Note: the PDK is modified. The flow below ran on IHP SG13G2 with a modified .lib file, in which the cells' delays, pin capacitances and power were randomly rescaled. The results are therefore not those of the original IHP SG13G2. The other PDK files (.lef, .gds, wire RC) are unchanged.

===== src/rtl/seq_det_pkg.sv =====
// Shared types and defaults for the round-robin pattern-detector scheduler.
package seq_det_pkg;

  typedef enum logic [1:0] {
    IDLE   = 2'd0,
    GRANT  = 2'd1,
    STREAM = 2'd2,
    REPORT = 2'd3
  } state_t;

  localparam int DEF_PAT_W = 5;
  localparam logic [DEF_PAT_W-1:0] DEF_PATTERN = 5'b10011;

endpackage


===== src/rtl/seq_match_core.sv =====
// Serial pattern matcher: history shift register, fill count and window compare.
// hit is combinational so the owner can count the completing bit in the same cycle.
module seq_match_core
  import seq_det_pkg::*;
#(
  parameter int              PAT_W   = DEF_PAT_W,
  parameter logic [PAT_W-1:0] PATTERN = DEF_PATTERN
) (
  input  logic clk,
  input  logic reset,
  input  logic clr,
  input  logic bit_in,
  input  logic bit_en,
  output logic hit
);

  localparam int FILL_W = $clog2(PAT_W + 1);

  logic [PAT_W-2:0]  hist_r;
  logic [FILL_W-1:0] fill_r;
  logic [PAT_W-1:0]  window_s;
  logic [FILL_W-1:0] fill_nx_s;
  logic              full_s;

  // Window including the incoming bit, and saturating fill increment
  always_comb begin
    window_s = {hist_r, bit_in};
    full_s   = (fill_r >= FILL_W'(PAT_W - 1));
    hit      = bit_en & full_s & (window_s == PATTERN);
    if (fill_r == FILL_W'(PAT_W)) begin
      fill_nx_s = fill_r;
    end else begin
      fill_nx_s = fill_r + 1'b1;
    end
  end

  // History update; after a match only the completing bit seeds the next window
  always_ff @(posedge clk) begin
    if (!reset) begin
      hist_r <= '0;
      fill_r <= '0;
    end else if (clr) begin
      hist_r <= '0;
      fill_r <= '0;
    end else if (bit_en) begin
      hist_r <= window_s[PAT_W-2:0];
      fill_r <= hit ? FILL_W'(1) : fill_nx_s;
    end else begin
      hist_r <= hist_r;
      fill_r <= fill_r;
    end
  end

endmodule


===== src/rtl/seq_det_sched.sv =====
// Round-robin scheduler that lends one serial pattern detector to NREQ lanes,
// one frame at a time, and reports the per-frame hit count with the lane id.
module seq_det_sched
  import seq_det_pkg::*;
#(
  parameter int               NREQ    = 4,
  parameter int               PAT_W   = DEF_PAT_W,
  parameter logic [PAT_W-1:0] PATTERN = DEF_PATTERN,
  parameter int               LEN_W   = 8,
  parameter int               CNT_W   = 4
) (
  input  logic                      clk,
  input  logic                      reset,
  input  logic [NREQ-1:0]           req,
  input  logic [NREQ-1:0]           x,
  input  logic [NREQ-1:0]           x_valid,
  input  logic [LEN_W-1:0]          frame_len,
  output logic [NREQ-1:0]           gnt,
  output logic                      busy,
  output logic                      z,
  output logic                      done,
  output logic [$clog2(NREQ)-1:0]   done_id,
  output logic [CNT_W-1:0]          match_cnt,
  output logic                      aborted
);

  localparam int IDW = $clog2(NREQ);
  localparam int SW  = IDW + 1;

  state_t           state_r, state_nx_s;
  logic [IDW-1:0]   cur_r, cur_nx_s, ptr_r, pick_s, lane_s;
  logic [SW-1:0]    sum_s;
  logic             pick_ok_s;
  logic [LEN_W-1:0] len_r, bit_cnt_r, bit_cnt_nx_s;
  logic [CNT_W-1:0] hit_cnt_r, hit_nx_s;
  logic             accept_s, hit_s, abort_s;

  logic [NREQ-1:0]  gnt_r;
  logic             busy_r, z_r, done_r, aborted_r;
  logic [IDW-1:0]   done_id_r;
  logic [CNT_W-1:0] match_cnt_r;

  seq_match_core #(
    .PAT_W  (PAT_W),
    .PATTERN(PATTERN)
  ) u_core (
    .clk   (clk),
    .reset (reset),
    .clr   (state_r == GRANT),
    .bit_in(x[cur_r]),
    .bit_en(accept_s),
    .hit   (hit_s)
  );

  // Round-robin search: first requesting lane at or after ptr, wrapping
  always_comb begin
    pick_ok_s = 1'b0;
    pick_s    = '0;
    sum_s     = '0;
    lane_s    = '0;
    for (int i = 0; i < NREQ; i++) begin
      sum_s     = {1'b0, ptr_r} + SW'(i);
      lane_s    = (sum_s >= SW'(NREQ)) ? IDW'(sum_s - SW'(NREQ)) : sum_s[IDW-1:0];
      pick_s    = (!pick_ok_s && req[lane_s]) ? lane_s : pick_s;
      pick_ok_s = pick_ok_s | req[lane_s];
    end
  end

  // Per-bit datapath: acceptance, length count and saturating hit count
  always_comb begin
    accept_s     = (state_r == STREAM) & req[cur_r] & x_valid[cur_r];
    bit_cnt_nx_s = bit_cnt_r + 1'b1;
    if (hit_s && (hit_cnt_r != '1)) begin
      hit_nx_s = hit_cnt_r + 1'b1;
    end else begin
      hit_nx_s = hit_cnt_r;
    end
  end

  // Next-state logic
  always_comb begin
    state_nx_s = state_r;
    cur_nx_s   = cur_r;
    abort_s    = 1'b0;
    case (state_r)
      IDLE: begin
        if (pick_ok_s) begin
          state_nx_s = GRANT;
          cur_nx_s   = pick_s;
        end else begin
          state_nx_s = IDLE;
        end
      end
      GRANT: begin
        if (frame_len == '0) begin
          state_nx_s = REPORT;
        end else begin
          state_nx_s = STREAM;
        end
      end
      STREAM: begin
        if (!req[cur_r]) begin
          state_nx_s = REPORT;
          abort_s    = 1'b1;
        end else if (accept_s && (bit_cnt_nx_s == len_r)) begin
          state_nx_s = REPORT;
        end else begin
          state_nx_s = STREAM;
        end
      end
      REPORT:  state_nx_s = IDLE;
      default: state_nx_s = IDLE;
    endcase
  end

  // Control state: FSM, current lane, RR pointer, frame counters
  always_ff @(posedge clk) begin
    if (!reset) begin
      state_r   <= IDLE;
      cur_r     <= '0;
      ptr_r     <= '0;
      len_r     <= '0;
      bit_cnt_r <= '0;
      hit_cnt_r <= '0;
    end else begin
      state_r <= state_nx_s;
      cur_r   <= cur_nx_s;
      case (state_r)
        GRANT: begin
          len_r     <= frame_len;
          bit_cnt_r <= '0;
          hit_cnt_r <= '0;
        end
        STREAM: begin
          if (accept_s) begin
            bit_cnt_r <= bit_cnt_nx_s;
            hit_cnt_r <= hit_nx_s;
          end else begin
            bit_cnt_r <= bit_cnt_r;
            hit_cnt_r <= hit_cnt_r;
          end
        end
        REPORT: begin
          ptr_r <= (cur_r == IDW'(NREQ - 1)) ? '0 : cur_r + 1'b1;
        end
        default: begin
          ptr_r <= ptr_r;
        end
      endcase
    end
  end

  // Outputs registered from the next state so they line up with the state
  always_ff @(posedge clk) begin
    if (!reset) begin
      gnt_r       <= '0;
      busy_r      <= 1'b0;
      z_r         <= 1'b0;
      done_r      <= 1'b0;
      done_id_r   <= '0;
      match_cnt_r <= '0;
      aborted_r   <= 1'b0;
    end else begin
      gnt_r  <= ((state_nx_s == GRANT) || (state_nx_s == STREAM)) ?
                ({{(NREQ-1){1'b0}}, 1'b1} << cur_nx_s) : '0;
      busy_r <= (state_nx_s != IDLE);
      z_r    <= hit_s;
      done_r <= (state_nx_s == REPORT);
      if (state_nx_s == REPORT) begin
        done_id_r   <= cur_nx_s;
        match_cnt_r <= (state_r == STREAM) ? hit_nx_s : '0;
        aborted_r   <= abort_s;
      end else begin
        done_id_r   <= done_id_r;
        match_cnt_r <= match_cnt_r;
        aborted_r   <= aborted_r;
      end
    end
  end

  assign gnt       = gnt_r;
  assign busy      = busy_r;
  assign z         = z_r;
  assign done      = done_r;
  assign done_id   = done_id_r;
  assign match_cnt = match_cnt_r;
  assign aborted   = aborted_r;

endmodule


===== config.mk =====
export PLATFORM = ihp-sg13g2
export DESIGN_NAME = seq_det_sched
export DESIGN_NICKNAME = d
export VERILOG_FILES = /design/src/rtl/seq_det_pkg.sv /design/src/rtl/seq_match_core.sv /design/src/rtl/seq_det_sched.sv
export SDC_FILE = /design/constraint.sdc
export NUM_CORES = 1
export LEC_CHECK = 0
export BUFFER_PORTS_ARGS = -buffer_cell sg13g2_buf_2
export CORE_MARGIN = 18
export CORE_UTILIZATION = 63
export DETAILED_ROUTE_END_ITERATION = 6
export LIB_FILES = /design/modified/sg13g2_stdcell_typ_1p20V_25C.lib
export PLACE_DENSITY = 0.92
export RECOVER_POWER = 100
export SLEW_MARGIN = 40
export SYNTH_ARGS = -nofsm -noshare
export SYNTH_HDL_FRONTEND = slang
export SYNTH_HIERARCHICAL = 1
export SYNTH_SLANG_ARGS = --single-unit

===== constraint.sdc =====
create_clock -name clk -period 4.4 [get_ports clk]
set_clock_uncertainty 0.15 [all_clocks]
set_input_delay 0 -clock clk [delete_from_list [all_inputs] [get_ports clk]]
set_output_delay 0 -clock clk [all_outputs]
set_load 0.01 [all_outputs]

===== ihp-sg13g2_excerpts/config.mk =====
# Some lines of ihp-sg13g2/config.mk
# A value set with ?= is a default, which the design's own settings replace.
export DONT_USE_CELLS += \
sg13g2_lgcp_1 \
sg13g2_sighold \
sg13g2_slgcp_1 \
sg13g2_dfrbp_2
export IO_PLACER_V ?= Metal2
export IO_PLACER_H ?= Metal3
export CORE_MARGIN ?= 17.5
export PLACE_DENSITY ?= 0.65
export MIN_ROUTING_LAYER    ?= Metal2
export MAX_ROUTING_LAYER    ?= Metal5

===== ihp-sg13g2_excerpts/tech.lef =====
# Some lines of ihp-sg13g2/lef/sg13g2_tech.lef
LAYER Metal2
  TYPE ROUTING ;
  DIRECTION VERTICAL ;
  PITCH 0.48 ;
  WIDTH 0.20 ;
END Metal2
LAYER Metal3
  TYPE ROUTING ;
  DIRECTION HORIZONTAL ;
  PITCH 0.42 ;
  WIDTH 0.20 ;
END Metal3
LAYER Metal4
  TYPE ROUTING ;
  DIRECTION VERTICAL ;
  PITCH 0.48 ;
  WIDTH 0.20 ;
END Metal4
LAYER Metal5
  TYPE ROUTING ;
  DIRECTION HORIZONTAL ;
  PITCH 0.42 ;
  WIDTH 0.20 ;
END Metal5
# Some lines of ihp-sg13g2/lef/sg13g2_stdcell.lef
SITE CoreSite
  CLASS CORE ;
  SIZE 0.48 BY 3.78 ;
END CoreSite

===== ihp-sg13g2_excerpts/setRC.tcl =====
# Some lines of ihp-sg13g2/setRC.tcl
# kohm/um and pF/um, for estimates until the routed wires are extracted.
set_layer_rc -layer Metal2 -resistance 2.53519E-03 -capacitance 1.69121E-04
set_layer_rc -layer Metal3 -resistance 1.54329E-03 -capacitance 1.82832E-04
set_layer_rc -layer Metal4 -resistance 6.31424E-04 -capacitance 1.66454E-04
set_layer_rc -layer Metal5 -resistance 6.84051E-04 -capacitance 8.57431E-05
set_wire_rc -signal -resistance 2.07259E-03 -capacitance 1.73072E-04
set_wire_rc -clock -resistance 2.48603E-03 -capacitance 1.44812E-04

===== ihp-sg13g2_excerpts/modified/cells.lib =====
/* modified .lib: these are not the original PDK's values */
/* An excerpt, not the whole library; the values are the modified ones that the flow read. It holds,
   for a selection of cell families, the type with the most total area after synthesis of the first
   run. Some cells of the worst setup path after layout of the first run are included. Delay tables
   are given for some arcs of that path, cut to the rows and columns near its slews and loads. Of an
   arc's conditions, only those that set its delay on the path are kept. The other tables are
   samples, cut to their first index points. Other cells, attributes and tables are omitted. */
/* /design/modified/sg13g2_stdcell_typ_1p20V_25C.lib (modified) */
library (sg13g2_stdcell_typ_1p20V_25C) {
  delay_model : table_lookup;
  capacitive_load_unit (1,pf);
  leakage_power_unit : "1pW";
  time_unit : "1ns";
  voltage_unit : "1V";
  input_threshold_pct_fall : 50;
  input_threshold_pct_rise : 50;
  nom_voltage : 1.2;
  output_threshold_pct_fall : 50;
  output_threshold_pct_rise : 50;
  slew_lower_threshold_pct_fall : 20;
  slew_lower_threshold_pct_rise : 20;
  slew_upper_threshold_pct_fall : 80;
  slew_upper_threshold_pct_rise : 80;
  power_lut_template (POWER_7x7ds1) {
    variable_1 : input_transition_time;
    variable_2 : total_output_net_capacitance;
  }
  lu_table_template (TIMING_DELAY_7x7ds1) {
    variable_1 : input_net_transition;
    variable_2 : total_output_net_capacitance;
  }
  power_lut_template (passive_POWER_7x1ds1) {
    variable_1 : input_transition_time;
  }
  cell (sg13g2_a21o_1) {
    area : 12.7008;
    pin (X) {
      direction : "output";
      function : "((A1*A2)+B1)";
      max_capacitance : 0.3;
      timing () {
        related_pin : "A1";
        timing_sense : positive_unate;
        timing_type : combinational;
        when : "!B1";
        cell_rise (TIMING_DELAY_7x7ds1) {
          index_1 ("0.0186, 0.0966, 0.174");
          index_2 ("0.001, 0.0234, 0.039");
          values ( \
            "0.0621919, 0.116624, 0.150514", \
            "0.0898151, 0.144343, 0.178217", \
            "0.109392, 0.164785, 0.198685" \
          );
        }
      }
    }
    pin (A1) {
      direction : "input";
      capacitance : 0.00263605;
      rise_capacitance : 0.00262868;
      fall_capacitance : 0.00264343;
    }
    pin (A2) {
      direction : "input";
      capacitance : 0.00272312;
      rise_capacitance : 0.00276585;
      fall_capacitance : 0.00268038;
    }
    pin (B1) {
      direction : "input";
      capacitance : 0.00255268;
      rise_capacitance : 0.00261508;
      fall_capacitance : 0.00249029;
    }
  }
  cell (sg13g2_a21oi_1) {
    area : 9.072;
    cell_leakage_power : 136.228;
    pin (Y) {
      direction : "output";
      function : "!((A1*A2)+B1)";
      max_capacitance : 0.3;
      internal_power () {
        related_pin : "B1";
        rise_power (POWER_7x7ds1) {
          index_1 ("0.0186, 0.0966");
          index_2 ("0.001, 0.0234, 0.039");
          values ( \
            "0.00359379, 0.00431083, 0.00424468", \
            "0.00349853, 0.00391202, 0.00398898" \
          );
        }
      }
    }
    pin (A1) {
      direction : "input";
      capacitance : 0.0029235;
      rise_capacitance : 0.00289634;
      fall_capacitance : 0.00295066;
    }
    pin (A2) {
      direction : "input";
      capacitance : 0.00295801;
      rise_capacitance : 0.00300295;
      fall_capacitance : 0.00291307;
    }
    pin (B1) {
      direction : "input";
      capacitance : 0.00279194;
      rise_capacitance : 0.00286034;
      fall_capacitance : 0.00272356;
    }
  }
  cell (sg13g2_and2_1) {
    area : 9.072;
    cell_leakage_power : 134.858;
    pin (X) {
      direction : "output";
      function : "(A*B)";
      max_capacitance : 0.3;
      timing () {
        related_pin : "A";
        timing_sense : positive_unate;
        timing_type : combinational;
        cell_rise (TIMING_DELAY_7x7ds1) {
          index_1 ("0.0186, 0.0966, 0.174");
          index_2 ("0.001, 0.0234");
          values ( \
            "0.0656345, 0.133731", \
            "0.0975023, 0.166563", \
            "0.118415, 0.188293" \
          );
        }
      }
    }
    pin (A) {
      direction : "input";
      capacitance : 0.00254256;
      rise_capacitance : 0.00254437;
      fall_capacitance : 0.00254074;
    }
    pin (B) {
      direction : "input";
      capacitance : 0.00253612;
      rise_capacitance : 0.0025895;
      fall_capacitance : 0.00248274;
    }
  }
  cell (sg13g2_buf_1) {
    area : 7.2576;
    pin (X) {
      direction : "output";
      function : "A";
      max_capacitance : 0.3;
      timing () {
        related_pin : "A";
        timing_sense : positive_unate;
        timing_type : combinational;
        cell_rise (TIMING_DELAY_7x7ds1) {
          index_1 ("0.0186, 0.0966");
          index_2 ("0.001, 0.0234");
          values ( \
            "0.0601381, 0.139531", \
            "0.100399, 0.180566" \
          );
        }
      }
    }
    pin (A) {
      direction : "input";
      capacitance : 0.00174281;
      rise_capacitance : 0.0017654;
      fall_capacitance : 0.00172022;
    }
  }
  cell (sg13g2_buf_2) {
    area : 9.072;
    cell_leakage_power : 188.807;
    pin (X) {
      direction : "output";
      function : "A";
      max_capacitance : 0.6;
    }
    pin (A) {
      direction : "input";
      capacitance : 0.00201683;
      rise_capacitance : 0.00205051;
      fall_capacitance : 0.00198315;
    }
  }
  cell (sg13g2_dfrbpq_1) {
    area : 48.9888;
    cell_leakage_power : 331.835;
    pin (Q) {
      direction : "output";
      function : "IQ";
      max_capacitance : 0.3;
      timing () {
        related_pin : "CLK";
        timing_sense : non_unate;
        timing_type : rising_edge;
        cell_rise (TIMING_DELAY_7x7ds1) {
          index_1 ("0.0186, 0.0966, 0.174");
          index_2 ("0.001, 0.0234");
          values ( \
            "0.156312, 0.221556", \
            "0.193883, 0.259702", \
            "0.219552, 0.28525" \
          );
        }
      }
    }
    pin (CLK) {
      direction : "input";
      capacitance : 0.0025758;
      rise_capacitance : 0.0027615;
      fall_capacitance : 0.00235916;
      internal_power () {
        rise_power (passive_POWER_7x1ds1) {
          index_1 ("0.0186, 0.0966");
          values ( \
            "0.0144713, 0.0139653" \
          );
        }
      }
    }
    pin (D) {
      direction : "input";
      capacitance : 0.00132025;
      rise_capacitance : 0.00131086;
      fall_capacitance : 0.00132964;
    }
    pin (RESET_B) {
      direction : "input";
      capacitance : 0.00473059;
      rise_capacitance : 0.00473983;
      fall_capacitance : 0.00472289;
    }
    ff (IQ,IQN) {
      clear : "RESET_B'";
      clocked_on : "CLK";
      next_state : "D";
    }
  }
  cell (sg13g2_inv_1) {
    area : 5.4432;
    cell_leakage_power : 49.7725;
    pin (Y) {
      direction : "output";
      function : "!(A)";
      max_capacitance : 0.3;
      timing () {
        related_pin : "A";
        timing_sense : negative_unate;
        timing_type : combinational;
        cell_rise (TIMING_DELAY_7x7ds1) {
          index_1 ("0.0186, 0.0966");
          index_2 ("0.001, 0.0234, 0.039");
          values ( \
            "0.0154235, 0.0636727, 0.0961028", \
            "0.0298751, 0.0955342, 0.129256" \
          );
        }
      }
    }
    pin (A) {
      direction : "input";
      capacitance : 0.00286745;
      rise_capacitance : 0.0029192;
      fall_capacitance : 0.00281571;
    }
  }
  cell (sg13g2_mux2_1) {
    area : 18.144;
    cell_leakage_power : 197.071;
    pin (X) {
      direction : "output";
      function : "(!S*A0)+(S*A1)";
      max_capacitance : 0.3;
      timing () {
        related_pin : "S";
        timing_sense : negative_unate;
        timing_type : combinational;
        when : "(A0 * !A1)";
        cell_fall (TIMING_DELAY_7x7ds1) {
          index_1 ("0.174, 0.3294, 0.6408");
          index_2 ("0.001, 0.0234, 0.039");
          values ( \
            "0.12369, 0.165858, 0.189153", \
            "0.14322, 0.185448, 0.208679", \
            "0.171787, 0.21403, 0.237322" \
          );
        }
      }
    }
    pin (A0) {
      direction : "input";
      capacitance : 0.00247469;
      rise_capacitance : 0.00251248;
      fall_capacitance : 0.00243689;
    }
    pin (A1) {
      direction : "input";
      capacitance : 0.0025673;
      rise_capacitance : 0.00260494;
      fall_capacitance : 0.00252966;
    }
    pin (S) {
      direction : "input";
      capacitance : 0.00449478;
      rise_capacitance : 0.00453597;
      fall_capacitance : 0.00445359;
    }
  }
  cell (sg13g2_nand2_1) {
    area : 7.2576;
    cell_leakage_power : 49.5598;
    pin (Y) {
      direction : "output";
      function : "!(A*B)";
      max_capacitance : 0.3;
      internal_power () {
        related_pin : "B";
        rise_power (POWER_7x7ds1) {
          index_1 ("0.0186, 0.0966");
          index_2 ("0.001, 0.0234, 0.039");
          values ( \
            "0.00220587, 0.00237271, 0.0023448", \
            "0.00203336, 0.00221878, 0.00222465" \
          );
        }
      }
    }
    pin (A) {
      direction : "input";
      capacitance : 0.00225103;
      rise_capacitance : 0.00228356;
      fall_capacitance : 0.00221849;
    }
    pin (B) {
      direction : "input";
      capacitance : 0.00232293;
      rise_capacitance : 0.0024149;
      fall_capacitance : 0.00223096;
    }
  }
  cell (sg13g2_nand4_1) {
    area : 10.8864;
    pin (Y) {
      direction : "output";
      function : "!(A*B*C*D)";
      max_capacitance : 0.3;
      timing () {
        related_pin : "A";
        timing_sense : negative_unate;
        timing_type : combinational;
        cell_fall (TIMING_DELAY_7x7ds1) {
          index_1 ("0.0186, 0.0966, 0.174");
          index_2 ("0.001, 0.0234");
          values ( \
            "0.0525708, 0.217313", \
            "0.0766211, 0.247941", \
            "0.0935668, 0.278525" \
          );
        }
      }
    }
    pin (A) {
      direction : "input";
      capacitance : 0.0022394;
      rise_capacitance : 0.00226393;
      fall_capacitance : 0.00221487;
    }
    pin (B) {
      direction : "input";
      capacitance : 0.00234807;
      rise_capacitance : 0.00242344;
      fall_capacitance : 0.00227268;
    }
    pin (C) {
      direction : "input";
      capacitance : 0.00236267;
      rise_capacitance : 0.00244797;
      fall_capacitance : 0.00227738;
    }
    pin (D) {
      direction : "input";
      capacitance : 0.00233949;
      rise_capacitance : 0.00243459;
      fall_capacitance : 0.00224439;
    }
  }
  cell (sg13g2_nor2_1) {
    area : 7.2576;
    cell_leakage_power : 77.1189;
    pin (Y) {
      direction : "output";
      function : "!(A+B)";
      max_capacitance : 0.3;
      timing () {
        related_pin : "B";
        timing_sense : negative_unate;
        timing_type : combinational;
        cell_rise (TIMING_DELAY_7x7ds1) {
          index_1 ("0.0966, 0.174");
          index_2 ("0.001, 0.0234");
          values ( \
            "0.0624006, 0.217411", \
            "0.0756214, 0.253" \
          );
        }
      }
    }
    pin (A) {
      direction : "input";
      capacitance : 0.00331434;
      rise_capacitance : 0.00328328;
      fall_capacitance : 0.00334541;
    }
    pin (B) {
      direction : "input";
      capacitance : 0.00318178;
      rise_capacitance : 0.00326212;
      fall_capacitance : 0.00310142;
    }
  }
  cell (sg13g2_o21ai_1) {
    area : 9.072;
    cell_leakage_power : 136.771;
    pin (Y) {
      direction : "output";
      function : "!((A1+A2)*B1)";
      max_capacitance : 0.3;
      timing () {
        related_pin : "A1";
        timing_sense : negative_unate;
        timing_type : combinational;
        cell_fall (TIMING_DELAY_7x7ds1) {
          index_1 ("0.0966, 0.174, 0.3294");
          index_2 ("0.001, 0.0234, 0.039");
          values ( \
            "0.0505164, 0.121823, 0.166797", \
            "0.0620213, 0.142346, 0.189097", \
            "0.0769143, 0.175639, 0.227666" \
          );
        }
      }
    }
    pin (A1) {
      direction : "input";
      capacitance : 0.00286582;
      rise_capacitance : 0.00294455;
      fall_capacitance : 0.00278708;
    }
    pin (A2) {
      direction : "input";
      capacitance : 0.00283951;
      rise_capacitance : 0.00299841;
      fall_capacitance : 0.00268061;
    }
    pin (B1) {
      direction : "input";
      capacitance : 0.00272819;
      rise_capacitance : 0.00280468;
      fall_capacitance : 0.00265169;
    }
  }
  cell (sg13g2_or2_1) {
    area : 9.072;
    cell_leakage_power : 72.3838;
    pin (X) {
      direction : "output";
      function : "(A+B)";
      max_capacitance : 0.3;
      timing () {
        related_pin : "A";
        timing_sense : positive_unate;
        timing_type : combinational;
        cell_rise (TIMING_DELAY_7x7ds1) {
          index_1 ("0.0186, 0.0966, 0.174");
          index_2 ("0.001, 0.0234");
          values ( \
            "0.0400204, 0.0868621", \
            "0.0664066, 0.11362", \
            "0.0834229, 0.131253" \
          );
        }
      }
    }
    pin (A) {
      direction : "input";
      capacitance : 0.00222187;
      rise_capacitance : 0.00221337;
      fall_capacitance : 0.00223037;
    }
    pin (B) {
      direction : "input";
      capacitance : 0.00206741;
      rise_capacitance : 0.00211406;
      fall_capacitance : 0.00202074;
    }
  }
  cell (sg13g2_tiehi) {
    area : 7.2576;
    cell_leakage_power : 47.0335;
    pin (L_HI) {
      direction : "output";
      function : "1";
    }
  }
  cell (sg13g2_xnor2_1) {
    area : 14.5152;
    cell_leakage_power : 257.092;
    pin (Y) {
      direction : "output";
      function : "!(A^B)";
      max_capacitance : 0.3;
      timing () {
        related_pin : "A";
        timing_sense : non_unate;
        timing_type : combinational;
        cell_rise (TIMING_DELAY_7x7ds1) {
          index_1 ("0.0186, 0.0966, 0.174");
          index_2 ("0.001, 0.0234, 0.039");
          values ( \
            "0.0402531, 0.137947, 0.204497", \
            "0.060634, 0.161751, 0.22857", \
            "0.0732949, 0.182312, 0.249708" \
          );
        }
      }
    }
    pin (A) {
      direction : "input";
      capacitance : 0.00590288;
      rise_capacitance : 0.00593773;
      fall_capacitance : 0.00586803;
    }
    pin (B) {
      direction : "input";
      capacitance : 0.00534273;
      rise_capacitance : 0.00536509;
      fall_capacitance : 0.00532036;
    }
  }
}

The following results are with the modified .lib, not the original.
# Use of the excerpt's cells after synthesis of the first run
# synth_cell_usage
cell,n,area_um2
dfrbpq_1,47,2302.5
a21oi_1,41,372.0
nand2_1,39,283.0
nor2_1,30,217.7
o21ai_1,21,190.5
mux2_1,8,145.2
and2_1,14,127.0
buf_2,8,72.6
xnor2_1,4,58.1
inv_1,10,54.4
or2_1,5,45.4
a21o_1,3,38.1
buf_1,4,29.0
nand4_1,2,21.8
tiehi,2,14.5
types not in the excerpt (22),82,1012.3
total,320,4984.0

# Cell delays on the worst setup path of the routed design of the first run
# Extracted parasitics: loads include the wires, and delays are computed at the effective capacitance, not at the whole load.
# layout_path_start
kind,register to register
launch_clock_arrival_ns,0.2756
# layout_arcs
cell,arc,edges,wire_delay_in_ns,in_slew_ns,output_load_pF,arc_delay_ns
dfrbpq_1,CLK -> Q,rise -> rise,0.0000,0.0582,0.0165,0.2205
buf_1,A -> X,rise -> rise,0.0002,0.0749,0.0220,0.1641
nand4_1,A -> Y,rise -> fall,0.0002,0.1176,0.0121,0.1679
nor2_1,B -> Y,fall -> rise,0.0002,0.1569,0.0170,0.1954
mux2_1,S -> X,rise -> fall,0.0002,0.1833,0.0048,0.1320
a221oi_1,A2 -> Y,fall -> rise,0.0000,0.0258,0.0072,0.1362
a21o_1,A1 -> X,rise -> rise,0.0000,0.1203,0.0353,0.1759
o21ai_1,A1 -> Y,rise -> fall,0.0004,0.1165,0.0014,0.0547
dlygate4sd3_1,A -> X,fall -> fall,0.0000,0.0273,0.0022,0.4452
# layout_path_end
t_arrival_ns,1.9689
required_ns,4.4104
slack_ns,2.4415

The following results are with the modified .lib, not the original.
==> results of run 1 <==
-- routing by layer --
metal	global-route usage, %	vias up
Metal2	22.51	1081
Metal3	11.83	101
Metal1	-	1293
Metal5	0	-
Metal4	0.2115	3
-- Yosys cell counts, drive strengths merged (8+ instances only) --
library cell  number  area, um^2
dfrbpq            47        2302
a21oi             42       386.5
nand2             40       293.9
nor2              30       217.7
o21ai             21       190.5
buf               16       186.9
nand3             16       145.2
and2              14       127.0
nand2b            13       117.9
inv               11       61.69
nand3b             9       114.3
mux2               8       145.2
-- cell usage in the layout (no fill, tap or decap), types with 4 or more instances in the layout --
cell,netlist,final
sg13g2_nand3b_1,9,9
sg13g2_buf_2,8,19
sg13g2_buf_1,4,28
sg13g2_and2_1,14,14
sg13g2_nor2_1,30,30
sg13g2_nand2b_1,13,13
sg13g2_a21o_1,3,4
sg13g2_nor2b_1,5,5
sg13g2_or2_1,5,6
sg13g2_dlygate4sd3_1,0,16
sg13g2_buf_4,1,9
sg13g2_a21oi_1,41,42
sg13g2_nand2_1,39,40
sg13g2_dfrbpq_1,47,47
sg13g2_nor3_1,5,6
sg13g2_mux2_1,8,8
sg13g2_o21ai_1,21,21
sg13g2_inv_1,10,12
sg13g2_xnor2_1,4,4
sg13g2_tiehi,2,47
sg13g2_nor4_1,4,4
sg13g2_nand3_1,16,16
-- worst max-delay path, cell delays in order, from the launching register on --
cell and delay (ns):
sg13g2_dfrbpq_1 0.22, sg13g2_buf_1 0.16, sg13g2_nand4_1 0.17, sg13g2_nor2_1 0.20, sg13g2_mux2_1 0.13, sg13g2_a221oi_1 0.14
sg13g2_a21o_1 0.18, sg13g2_o21ai_1 0.05, sg13g2_dlygate4sd3_1 0.45
-- how the worst min path moves through the flow --
stage,start,to,slack [ns]
detailed placement,frame_len[0],len_r[0],0.03
finish,req[0],state_r[0],0.02
floorplan,frame_len[0],len_r[0],-0.06
global placement,frame_len[5],len_r[5],0.03
global route,req[0],state_r[0],0.03
CTS,req[0],state_r[0],0.002
-- what timing repair did --
item	in CTS	in global routing
hold buffers	16	0
hold endpoints to repair	31	0
setup endpoints to repair	0	0
-- cells by family (layout without fill, tap and decap cells) --
logic type,count (synthesis),after routing
buffers and inverters,27,84
flip-flops,47,47
AND/OR/NAND/NOR,154,154
XOR/XNOR,7,7
multiplexers,11,11
AO/OA/AOI/OAI,72,72
other,2,47
-- power by group through the flow --
stage	combinational (uW)	sequential (uW)	clock, uW
after detailed placement	126	815	0
after global placement	121	813	0
after global routing	153	803	223
after floorplan	94.7	810	0
after CTS	141	803	209
final	140	803	205
-- through the flow --
stage | setup slack (ns) | hold slack (ns)
3_3_place_gp | 2.702 | 0.02511
3_5_place_dp | 2.588 | 0.02724
6_report | 2.442 | 0.02230
4_1_cts | 2.471 | 0.001563
2_1_floorplan | 2.515 | -0.05899
5_1_grt | 2.282 | 0.02638
-- sequential cells by signal, indices dropped and copies added, names as in the netlist --
| name | cells |
|---|---|
| busy | 1 |
| gnt | 4 |
| u_core/fill_r | 3 |
| ptr_r | 2 |
| bit_cnt_r | 8 |
| done | 1 |
| match_cnt | 4 |
| aborted | 1 |
| state_r | 2 |
| u_core/hist_r | 4 |
| hit_cnt_r | 4 |
| z | 1 |
| done_id | 2 |
| len_r | 8 |
| cur_r | 2 |
-- layout make-up --
cell class                 instances  area (um^2)
clock buffer                       9        130.6
multi-input combinational        244         2399
clock inverter                     1        5.443
tie                               47        341.1
inverter                          11        59.88
fill                             328         1804
sequential                        47         2302
timing repair buffer              63        636.9
==> results by group, run 1 <==
CTS
  – Clock tree from TritonCTS: built
  – Number of setup buffers added after CTS: 0
  – Number of gates resized after cts: 0
  – Maximum buffer depth of the clock tree: 2
  – Number of H-tree branching levels: 3
  – Num CTS Buffers: 9
  – Number of clock sinks: 47
  – Cell at the root of the clock tree: sg13g2_buf_4
  – Later-pin clock latency in the skew report: 0.28 ns
  – Register clock-pin slew on the reported worst setup and hold paths: 0.06 ns

Die
  – Initial standard-cell utilization of the core: 64.91%
  – I/O pin cnt: 36
  – Floorplan die area: 15610 um^2
  – Die height: 124.9 um
  – Number of well-tap cells placed: 0
  – Area of the core: 7679 um^2
  – Die W: 124.9 um
  – Floorplan row count: 23

Synth
  – Share of synthesized cell area in and, or, nand and nor gates: 27.41%
  – Cell variety after synth: 37
  – Per-instance average area after synthesis: 15.58 um^2
  – XOR/XNOR Fraction of Synth Area: 2.039%
  – Post-synthesis instance area: 4984 um^2
  – Most instantiated flip-flop cell in the synthesis netlist: sg13g2_dfrbpq_1
  – Synth Warn #: 4
  – Post-synthesis sequential area ratio: 46.20%
  – Synthesized-area fraction occupied by ao, oa, aoi and oai cells: 13.87%
  – Count of mapped cells out of synthesis: 320
  – Combinational family with the most area after synthesis: simple AND/OR/NAND/NOR gates
  – Multiplexer share of the synthesized area: 5.206%
  – Number of synthesized register bits: 47

Routing
  – Remaining antenna violation count after routing: 0
  – DR WL/cell: 21.60 um
  – DRT Pass-1 Iters: 4
  – Remaining design rule violation count: 0
  – Number of DRC violations after detailed-routing iteration 0: 101
  – Routed Metal2 length: 5073 um
  – DR top layer: Metal5
  – Metal4 WL post-DR: 475 um
  – Drt via density: 5.872
  – Overall via count from detail_route: 2478
  – Total wire length: 9114 um
  – Metal3 WL: 3549 um

Setup path
  – Path depth of the worst reg2reg path: 8
  – Last element of the critical path: aborted
  – Worst flop-to-flop path startpoint: bit_cnt_r[2]
  – Nature of the critical path endpoint: flip-flop
  – Required @ worst endpoint: 4.41 ns
  – FF-to-FF setup slack: 2.44 ns
  – Worst Setup Path Type: reg -> reg
  – Endpoint arrival time on the critical path: 1.97 ns
  – Worst Path Max Fanout: 6
  – Crit. Startpoint: bit_cnt_r[2]
  – Worst reg2reg path endpoint: aborted
  – Sort of element at the start of the critical path: flip-flop

Placement
  – Placer's final routability congestion estimate: 0.5250
  – Cell count after placement: 396
  – Number of I/O port buffers: 35
  – Post-detail-place hpwl: 6911 um
  – Post-Place Cell Area: 5528 um^2

Min path
  – Hold Path Stages: 4
  – Worst min-delay path class: in -> reg

GRT
  – Total congestion overflow after global routing: 0
  – Aggregate global-route resource usage: 8.286%
  – Vias in the first global route: 2471
  – Antenna violations before repair: 0
  – Maximum number of pins on one net before global-route repair: 9
  – Wire length of the first global-routing pass: 14850 um

Status
  – Result of the run: finished clean

Timing
  – Fin. Hold Viols: 0
  – Worst slew slack as a fraction of its limit: 86.14%
  – Portion of the clock cycle consumed by the worst path in the final layout: 44.51%
  – Total negative slack: 0 ns
  – Shortest clock period the worst path allows after layout: 1.958 ns
  – Unrepaired setup endpoints after global routing: no
  – Worst-margin pin slew: 0.3475 ns
  – Final setup fails: 0
  – Max-slew violations: 0
  – Maximum frequency from static timing analysis: 510.6 MHz
  – Pins over their fanout limit: 0

Finish
  – N_diodes: 0
  – Fin area: 5875 um^2
  – Area growth, synth to finish: 17.87%
  – Post-layout nets: 445
  – Final non-filler cell total: 422
  – Fraction of final layout cells with drive strength greater than 1: 6.635%
  – Utilization of the core after routing: 76.51%

Pwr
  – Power Density: 195.4 nW/um^2
  – Leakage power total: 0.1204 uW
  – Portion of total power attributed to the clock network: 17.9%
  – Share of total power in sequential cells: 69.9%
  – Total Power: 1148 uW
  – Internal Pwr Total: 985.3 uW
  – Worst vdd rail ir drop: 0.001545 V
  – Switching Fraction: 14.17%
  – Switch Pwr: 162.6 uW
  – Portion of total power attributed to combinational logic: 12.2%

Flow run
  – Max cap viols: 0
No activity file was read; power rests on OpenSTA's default activity.
==> inputs of run 2 (changes only) <==
- ABC_AREA: unset -> 1
- CORE_UTILIZATION: 63 -> 58
- PLACE_DENSITY: 0.92 -> 0.86
- clock period: 4.4 -> 2 ns (I/O delays scaled with it)
The following results are with the modified .lib, not the original.
==> run 2 against run 1 <==
Compared with the run above:
- die area grew 5.4%
- first-iteration DRC count grew 130%
- sequential share of layout area shrank 0.86 points
- fmax grew 9.0%
- final area grew 2.3%
- via count grew 3.9%
- critical path type unchanged
- total power grew to 2.8 times the previous value
- clock power grew 120%
- combinational power grew to 5.2 times the previous value
- utilization shrank 4.3 points
- synthesized cell count grew 10%
- sequential power grew to 2.5 times the previous value
==> results by group, run 2 <==
Status
  – Result of the run: finished clean

Timing
  – Worst slew slack as a fraction of its limit: 89.13%
  – Portion of the clock cycle consumed by the worst path in the final layout: 89.86%
  – Worst-margin pin slew: 0.2726 ns
  – Unrepaired setup endpoints after global routing: no
  – Fin. Hold Viols: 0
  – Hold slack final: 0.03845 ns
  – Shortest clock period the worst path allows after layout: 1.797 ns
  – Total negative slack: 0 ns
  – Final setup fails: 0
  – Pins over their fanout limit: 0
  – Max-slew violations: 0
  – Maximum frequency from static timing analysis: 556.4 MHz

CTS
  – Cell at the root of the clock tree: sg13g2_buf_4
  – Later-pin clock latency in the skew report: 0.27 ns
  – Num CTS Buffers: 9
  – Register clock-pin slew on the reported worst setup and hold paths: 0.06 ns
  – Number of setup buffers added after CTS: 0
  – Number of clock sinks: 47
  – Clock tree from TritonCTS: built
  – Maximum buffer depth of the clock tree: 2
  – Number of H-tree branching levels: 3

Finish
  – Area taken by flip-flops and latches: 2302 um^2
  – Most frequent cells in the layout: sg13g2_inv_1 (62), sg13g2_nand2_1 (57), sg13g2_a21oi_1 (51)
  – Fraction of final layout cells with drive strength greater than 1: 8.917%
  – Largest registers: bit_cnt_r x8, len_r x8
  – Utilization of the core after routing: 72.23%
  – N_diodes: 0
  – Layout fillers: 383
  – Final non-filler cell total: 471
  – Post-layout nets: 494
  – Most frequent standard cell in the layout excluding fill and tap cells: sg13g2_inv_1
  – Total area of multi-input combinational cells: 2119 um^2
  – Area growth, synth to finish: 21.64%

Synth
  – Area fraction of the dominant cell type after synthesis: 46.62%
  – Cell types with the highest counts after synthesis: sg13g2_inv_1 (61), sg13g2_nand2_1 (56), sg13g2_a21oi_1 (51), sg13g2_dfrbpq_1 (47), sg13g2_o21ai_1 (43)
  – Most instantiated flip-flop cell in the synthesis netlist: sg13g2_dfrbpq_1
  – Post-synthesis instance area: 4939 um^2
  – Most frequent cell after synthesis: sg13g2_inv_1
  – Number of synthesized register bits: 47
  – Top cells by area in the synthesized netlist: sg13g2_dfrbpq_1 (47%), sg13g2_a21oi_1 (9.4%), sg13g2_nand2_1 (8.2%)
  – Cell variety after synth: 27
  – Library cell occupying the most area in the post-synthesis netlist: sg13g2_dfrbpq_1
  – Count of mapped cells out of synthesis: 353
  – Synth Warn #: 4
  – Post-synthesis sequential area ratio: 46.62%
  – Per-instance average area after synthesis: 13.99 um^2

Pwr
  – Worst vdd rail ir drop: 0.004197 V
  – Leakage power total: 0.1494 uW
  – Power Density: 537.0 nW/um^2

Setup path
  – Worst Setup Path Type: reg -> reg
  – Worst Path Max Fanout: 8
  – CP max-delay cell: sg13g2_dfrbpq_1
  – Largest stage delay, worst path: 0.28 ns
  – Endpoint arrival time on the critical path: 1.80 ns
  – Sort of element at the start of the critical path: flip-flop
  – Crit path cell chain: nand2_2 -> inv_1 -> nand4_1 -> xnor2_1 -> nand2_1 -> a21oi_2 -> nand3_1 -> o21ai_1 -> buf_2 -> o21ai_1 -> a21oi_2
  – Required @ worst endpoint: 2.00 ns
  – Nature of the critical path endpoint: flip-flop

Routing
  – Number of DRC violations after detailed-routing iteration 0: 233
  – Drt via density: 5.467
  – DR WL/cell: 19.64 um
  – DRT Pass-1 Iters: 4
  – Total wire length: 9250 um
  – Remaining antenna violation count after routing: 0
  – Overall via count from detail_route: 2575
  – Remaining design rule violation count: 0

Die
  – Die W: 128.3 um
  – I/O pin cnt: 36
  – Die height: 128.3 um
  – Area of the core: 8317 um^2
  – Number of well-tap cells placed: 0
  – Initial standard-cell utilization of the core: 59.38%
  – Floorplan row count: 24
  – Floorplan die area: 16450 um^2

Placement
  – Number of I/O port buffers: 35
  – Cell count after placement: 438
  – Placer's final routability congestion estimate: 0.4824
  – Post-detail-place hpwl: 6875 um

GRT
  – Total congestion overflow after global routing: 0
  – Aggregate global-route resource usage: 8.180%
  – Antenna violations before repair: 0
  – Vias in the first global route: 2425
  – Maximum number of pins on one net before global-route repair: 9
  – Wire length of the first global-routing pass: 14790 um

Flow run
  – Max cap viols: 0

Min path
  – Worst min-delay path class: in -> reg
==> run 2: layout make-up <==
class | count | share of cell area (%)
repair buffers | 72 | 12.81
tie cells | 47 | 5.678
multi-input cells | 233 | 35.28
clock inverters | 1 | 0.09061
flip-flops and latches | 47 | 38.33
clock buffers | 9 | 2.175
inverters | 62 | 5.648
==> run 2: path summary, 6_finish.rpt <==
| kind | slack (ns) | depth (start not counted) | startpoint | endpoint |
|---|---|---|---|---|
| setup reg to reg | 0.20 | 11 | bit_cnt_r[0] | match_cnt[0] |
| setup / recovery | 0.20 | 11 | bit_cnt_r[0] | match_cnt[0] |
| hold / removal | 0.04 | 7 | x[1] | u_core/fill_r[0] |
| hold reg to reg | 0.13 | 2 | u_core/hist_r[2] | u_core/hist_r[3] |
==> run 2: metal layers <==
layer,vias to the layer above,global-route usage (%),wire length [um]
Metal4,0,0,609
Metal2,1096,24.07,5347
Metal5,-,0,0
Metal3,103,10.39,3294
Metal1,1376,-,-
==> run 2: report_power, final <==
group	switching [uW]	total, uW	internal, uW
Combinational	386	732	346
Sequential	69.3	2040	1970
Clock	189	453	264
Total	645	3230	2580
==> run 2: repair_timing <==
action / CTS / global route
gates resized for setup: 0 / 0
hold buffers: 23 / 0
endpoints found under the hold margin: 29 / 0
==> run 2: kinds of logic (layout without fill, tap and decap cells) <==
group	after synthesis	after routing	share of synthesized area, %
compound gates	103	103	19.73
xor+xnor	14	14	4.115
buf+inv	71	144	9.956
flops	47	47	46.62
other cells	2	47	0.2939
simple gates	116	116	19.29
==> run 2: worst max-delay path: cells and delay by family (launching register included) <==
family | cells | cell delay [ns]
buffers and inverters | 2 | 0.26
DFF | 1 | 0.28
xor gates and xnor gates | 1 | 0.16
and+or+nand+nor | 4 | 0.43
AOI/OAI and AO/OA | 4 | 0.39
==> run 2: per-stage QoR <==
| step | area (um^2) | power (uW) | worst slack, ns |
|---|---|---|---|
| global route | 6007 | 3366 | 0.02018 |
| CTS | 6046 | 3242 | 0.2344 |
| floorplan | 5265 | 2536 | 0.4922 |
| global placement | 5534 | 2703 | 0.3487 |
| finish | 6007 | 3226 | 0.2029 |
| detailed placement | 5534 | 2734 | 0.2551 |
==> inputs of run 3 (changes only) <==
- PLACE_DENSITY: 0.86 -> 0.87
- SYNTH_HIERARCHICAL: 1 -> unset
The following results are with the modified .lib, not the original.
==> run 3 against run 2 <==
Compared with the run above:
- hold slack improved by 0.012 ns
- clock power fell by 1%
- non-clock buffer count rose by 4
- highest routed layer is now Metal5
- critical endpoint is now match_cnt[1]
- sequential cell count did not move
- register-to-register slack got worse by 0.08 ns
==> results by group, run 3 <==
Synth
  – Area fraction of the dominant cell type after synthesis: 49.92%
  – Cell variety after synth: 23
  – Library cell occupying the most area in the post-synthesis netlist: sg13g2_dfrbpq_1
  – Synth Warn #: 1
  – Number of synthesized register bits: 47
  – Per-instance average area after synthesis: 14.37 um^2
  – Post-synthesis sequential area ratio: 49.92%
  – Cell types with the highest counts after synthesis: sg13g2_inv_1 (56), sg13g2_o21ai_1 (48), sg13g2_dfrbpq_1 (47), sg13g2_a21oi_1 (43), sg13g2_nand2_1 (43)
  – Most instantiated flip-flop cell in the synthesis netlist: sg13g2_dfrbpq_1
  – Top cells by area in the synthesized netlist: sg13g2_dfrbpq_1 (50%), sg13g2_o21ai_1 (9.4%), sg13g2_a21oi_1 (8.5%)
  – Count of mapped cells out of synthesis: 321
  – Most frequent cell after synthesis: sg13g2_inv_1
  – Post-synthesis instance area: 4612 um^2

Finish
  – Largest registers: bit_cnt_r x8, len_r x8
  – Area growth, synth to finish: 25.65%
  – Most frequent cells in the layout: sg13g2_inv_1 (58), sg13g2_o21ai_1 (48), sg13g2_dfrbpq_1 (47), sg13g2_tiehi (47)
  – Final non-filler cell total: 443
  – Post-layout nets: 466
  – Layout fillers: 343
  – Most frequent standard cell in the layout excluding fill and tap cells: sg13g2_inv_1
  – Fraction of final layout cells with drive strength greater than 1: 6.546%
  – N_diodes: 0

Timing
  – Fin. Hold Viols: 0
  – Total negative slack: 0 ns
  – Max-slew violations: 0
  – Worst slew slack as a fraction of its limit: 88.91%
  – Final setup fails: 0
  – Maximum frequency from static timing analysis: 533.8 MHz
  – Unrepaired setup endpoints after global routing: no
  – Shortest clock period the worst path allows after layout: 1.873 ns
  – Pins over their fanout limit: 0
  – Worst-margin pin slew: 0.2780 ns
  – Portion of the clock cycle consumed by the worst path in the final layout: 93.66%
  – Final worst slack: 0.1268 ns

Routing
  – DRT Pass-1 Iters: 4
  – Total wire length: 8847 um
  – Remaining antenna violation count after routing: 0
  – Number of DRC violations after detailed-routing iteration 0: 144
  – Overall via count from detail_route: 2420
  – Remaining design rule violation count: 0
  – Drt via density: 5.463
  – DR WL/cell: 19.97 um

CTS
  – Register clock-pin slew on the reported worst setup and hold paths: 0.05 ns
  – Clock tree from TritonCTS: built
  – Cell at the root of the clock tree: sg13g2_buf_4
  – Num CTS Buffers: 9
  – Maximum buffer depth of the clock tree: 2
  – Number of gates resized after cts: 0
  – Number of clock sinks: 47
  – Later-pin clock latency in the skew report: 0.27 ns
  – Number of H-tree branching levels: 3

GRT
  – Vias in the first global route: 2301
  – Wire length of the first global-routing pass: 14070 um
  – Total congestion overflow after global routing: 0
  – Maximum number of pins on one net before global-route repair: 9
  – Aggregate global-route resource usage: 8.130%
  – Antenna violations before repair: 0

Placement
  – Placer's final routability congestion estimate: 0.4848
  – Post-detail-place hpwl: 6332 um
  – Number of I/O port buffers: 35
  – Post-place setup slack: 0.2888 ns
  – Cell count after placement: 405

Setup path
  – Largest stage delay, worst path: 0.48 ns
  – Sort of element at the start of the critical path: flip-flop
  – CP max-delay cell: sg13g2_dlygate4sd3_1
  – Worst Path Max Fanout: 7
  – Crit path cell chain: buf_1 -> a21oi_1 -> a22oi_1 -> dlygate4sd3_1 -> nand2b_1 -> nand2_1 -> inv_1 -> o21ai_1 -> buf_1 -> o21ai_1 -> a21oi_1
  – Required @ worst endpoint: 2.00 ns
  – Nature of the critical path endpoint: flip-flop
  – Endpoint arrival time on the critical path: 1.87 ns
  – Worst Setup Path Type: reg -> reg

Die
  – Area of the core: 7720 um^2
  – Initial standard-cell utilization of the core: 59.74%
  – Floorplan row count: 23
  – Die W: 125.2 um
  – Die height: 125.2 um
  – Number of well-tap cells placed: 0
  – Floorplan die area: 15670 um^2
  – I/O pin cnt: 36

Pwr
  – Leakage power total: 0.1301 uW
  – Power Density: 545.2 nW/um^2
  – Worst vdd rail ir drop: 0.003606 V
  – Total Power: 3160 uW

Status
  – Result of the run: finished clean

Min path
  – Worst min-delay path class: in -> reg

Flow run
  – Max cap viols: 0
run 3: cell types whose count changed in the layout (fill, tap and decap cells not counted), sizes merged, moves of 5 or more:
cell	before	now
dlygate4sd3	23	28
inv	63	58
nand2	62	43
nor2	14	19
nand3	24	17
o21ai	43	48
a21oi	57	43
run 3: kinds of logic after synthesis:
group           Yosys count  synth area share [%]
compound gates           99                 19.94
simple gates             93                 16.05
buf+inv                  67                 9.520
flops                    47                 49.92
xor+xnor                 14                 4.406
other cells               1                0.1574
run 3: routing by layer:
metal / routed length (um) / vias to the layer above / track usage (%)
Metal1: - / 1282 / -
Metal2: 4824 / 1032 / 22.34
Metal3: 3252 / 99 / 10.88
Metal4: 746 / 7 / 0.9033
Metal5: 24 / - / 0
run 3: path summary, 6_finish.rpt:
| path | from | end | slack, ns | cells after the start |
|---|---|---|---|---|
| setup / recovery | cur_r[0] | match_cnt[1] | 0.13 | 11 |
| hold / removal | req[3] | gnt[2] | 0.05 | 9 |
| setup reg to reg | cur_r[0] | match_cnt[1] | 0.13 | 11 |
| hold reg to reg | u_core.hist_r[2] | u_core.hist_r[3] | 0.14 | 2 |
run 3: area by class of cell:
type                       count  area (um^2)  area share, %
tie                           47        341.1          5.886
clock buffer                   9        130.6          2.254
timing repair buffer          76        841.9          14.53
clock inverter                 1        5.443        0.09393
sequential                    47         2302          39.73
inverter                      57        310.3          5.354
multi-input combinational    206         1863          32.15
run 3: worst max-delay path, delay by kind of cell, from the launching register on:
kind	cells	cell delay, ns
compound gates	5	0.36
simple gates	2	0.13
flops	1	0.23
buf+inv	4	0.86
run 3: per-stage QoR:
step	hold slack (ns)	instance area, um^2	utilization, %
floorplan	-0.04643	4946	-
global placement	0.03839	5231	67.76
detailed placement	0.03882	5231	67.76
CTS	0.01793	5824	75.44
global route	0.04766	5795	75.06
finish	0.05091	5795	75.06
run 3: repair_timing:
action / CTS / global route
setup buffers: 0 / 0
hold endpoints to repair: 27 / 0
hold buffers: 28 / 0
run 3: power breakdown:
part	switching [uW]	internal [uW]	total, uW
logic	344	340	685
registers	68.9	1960	2030
clock network	184	264	448
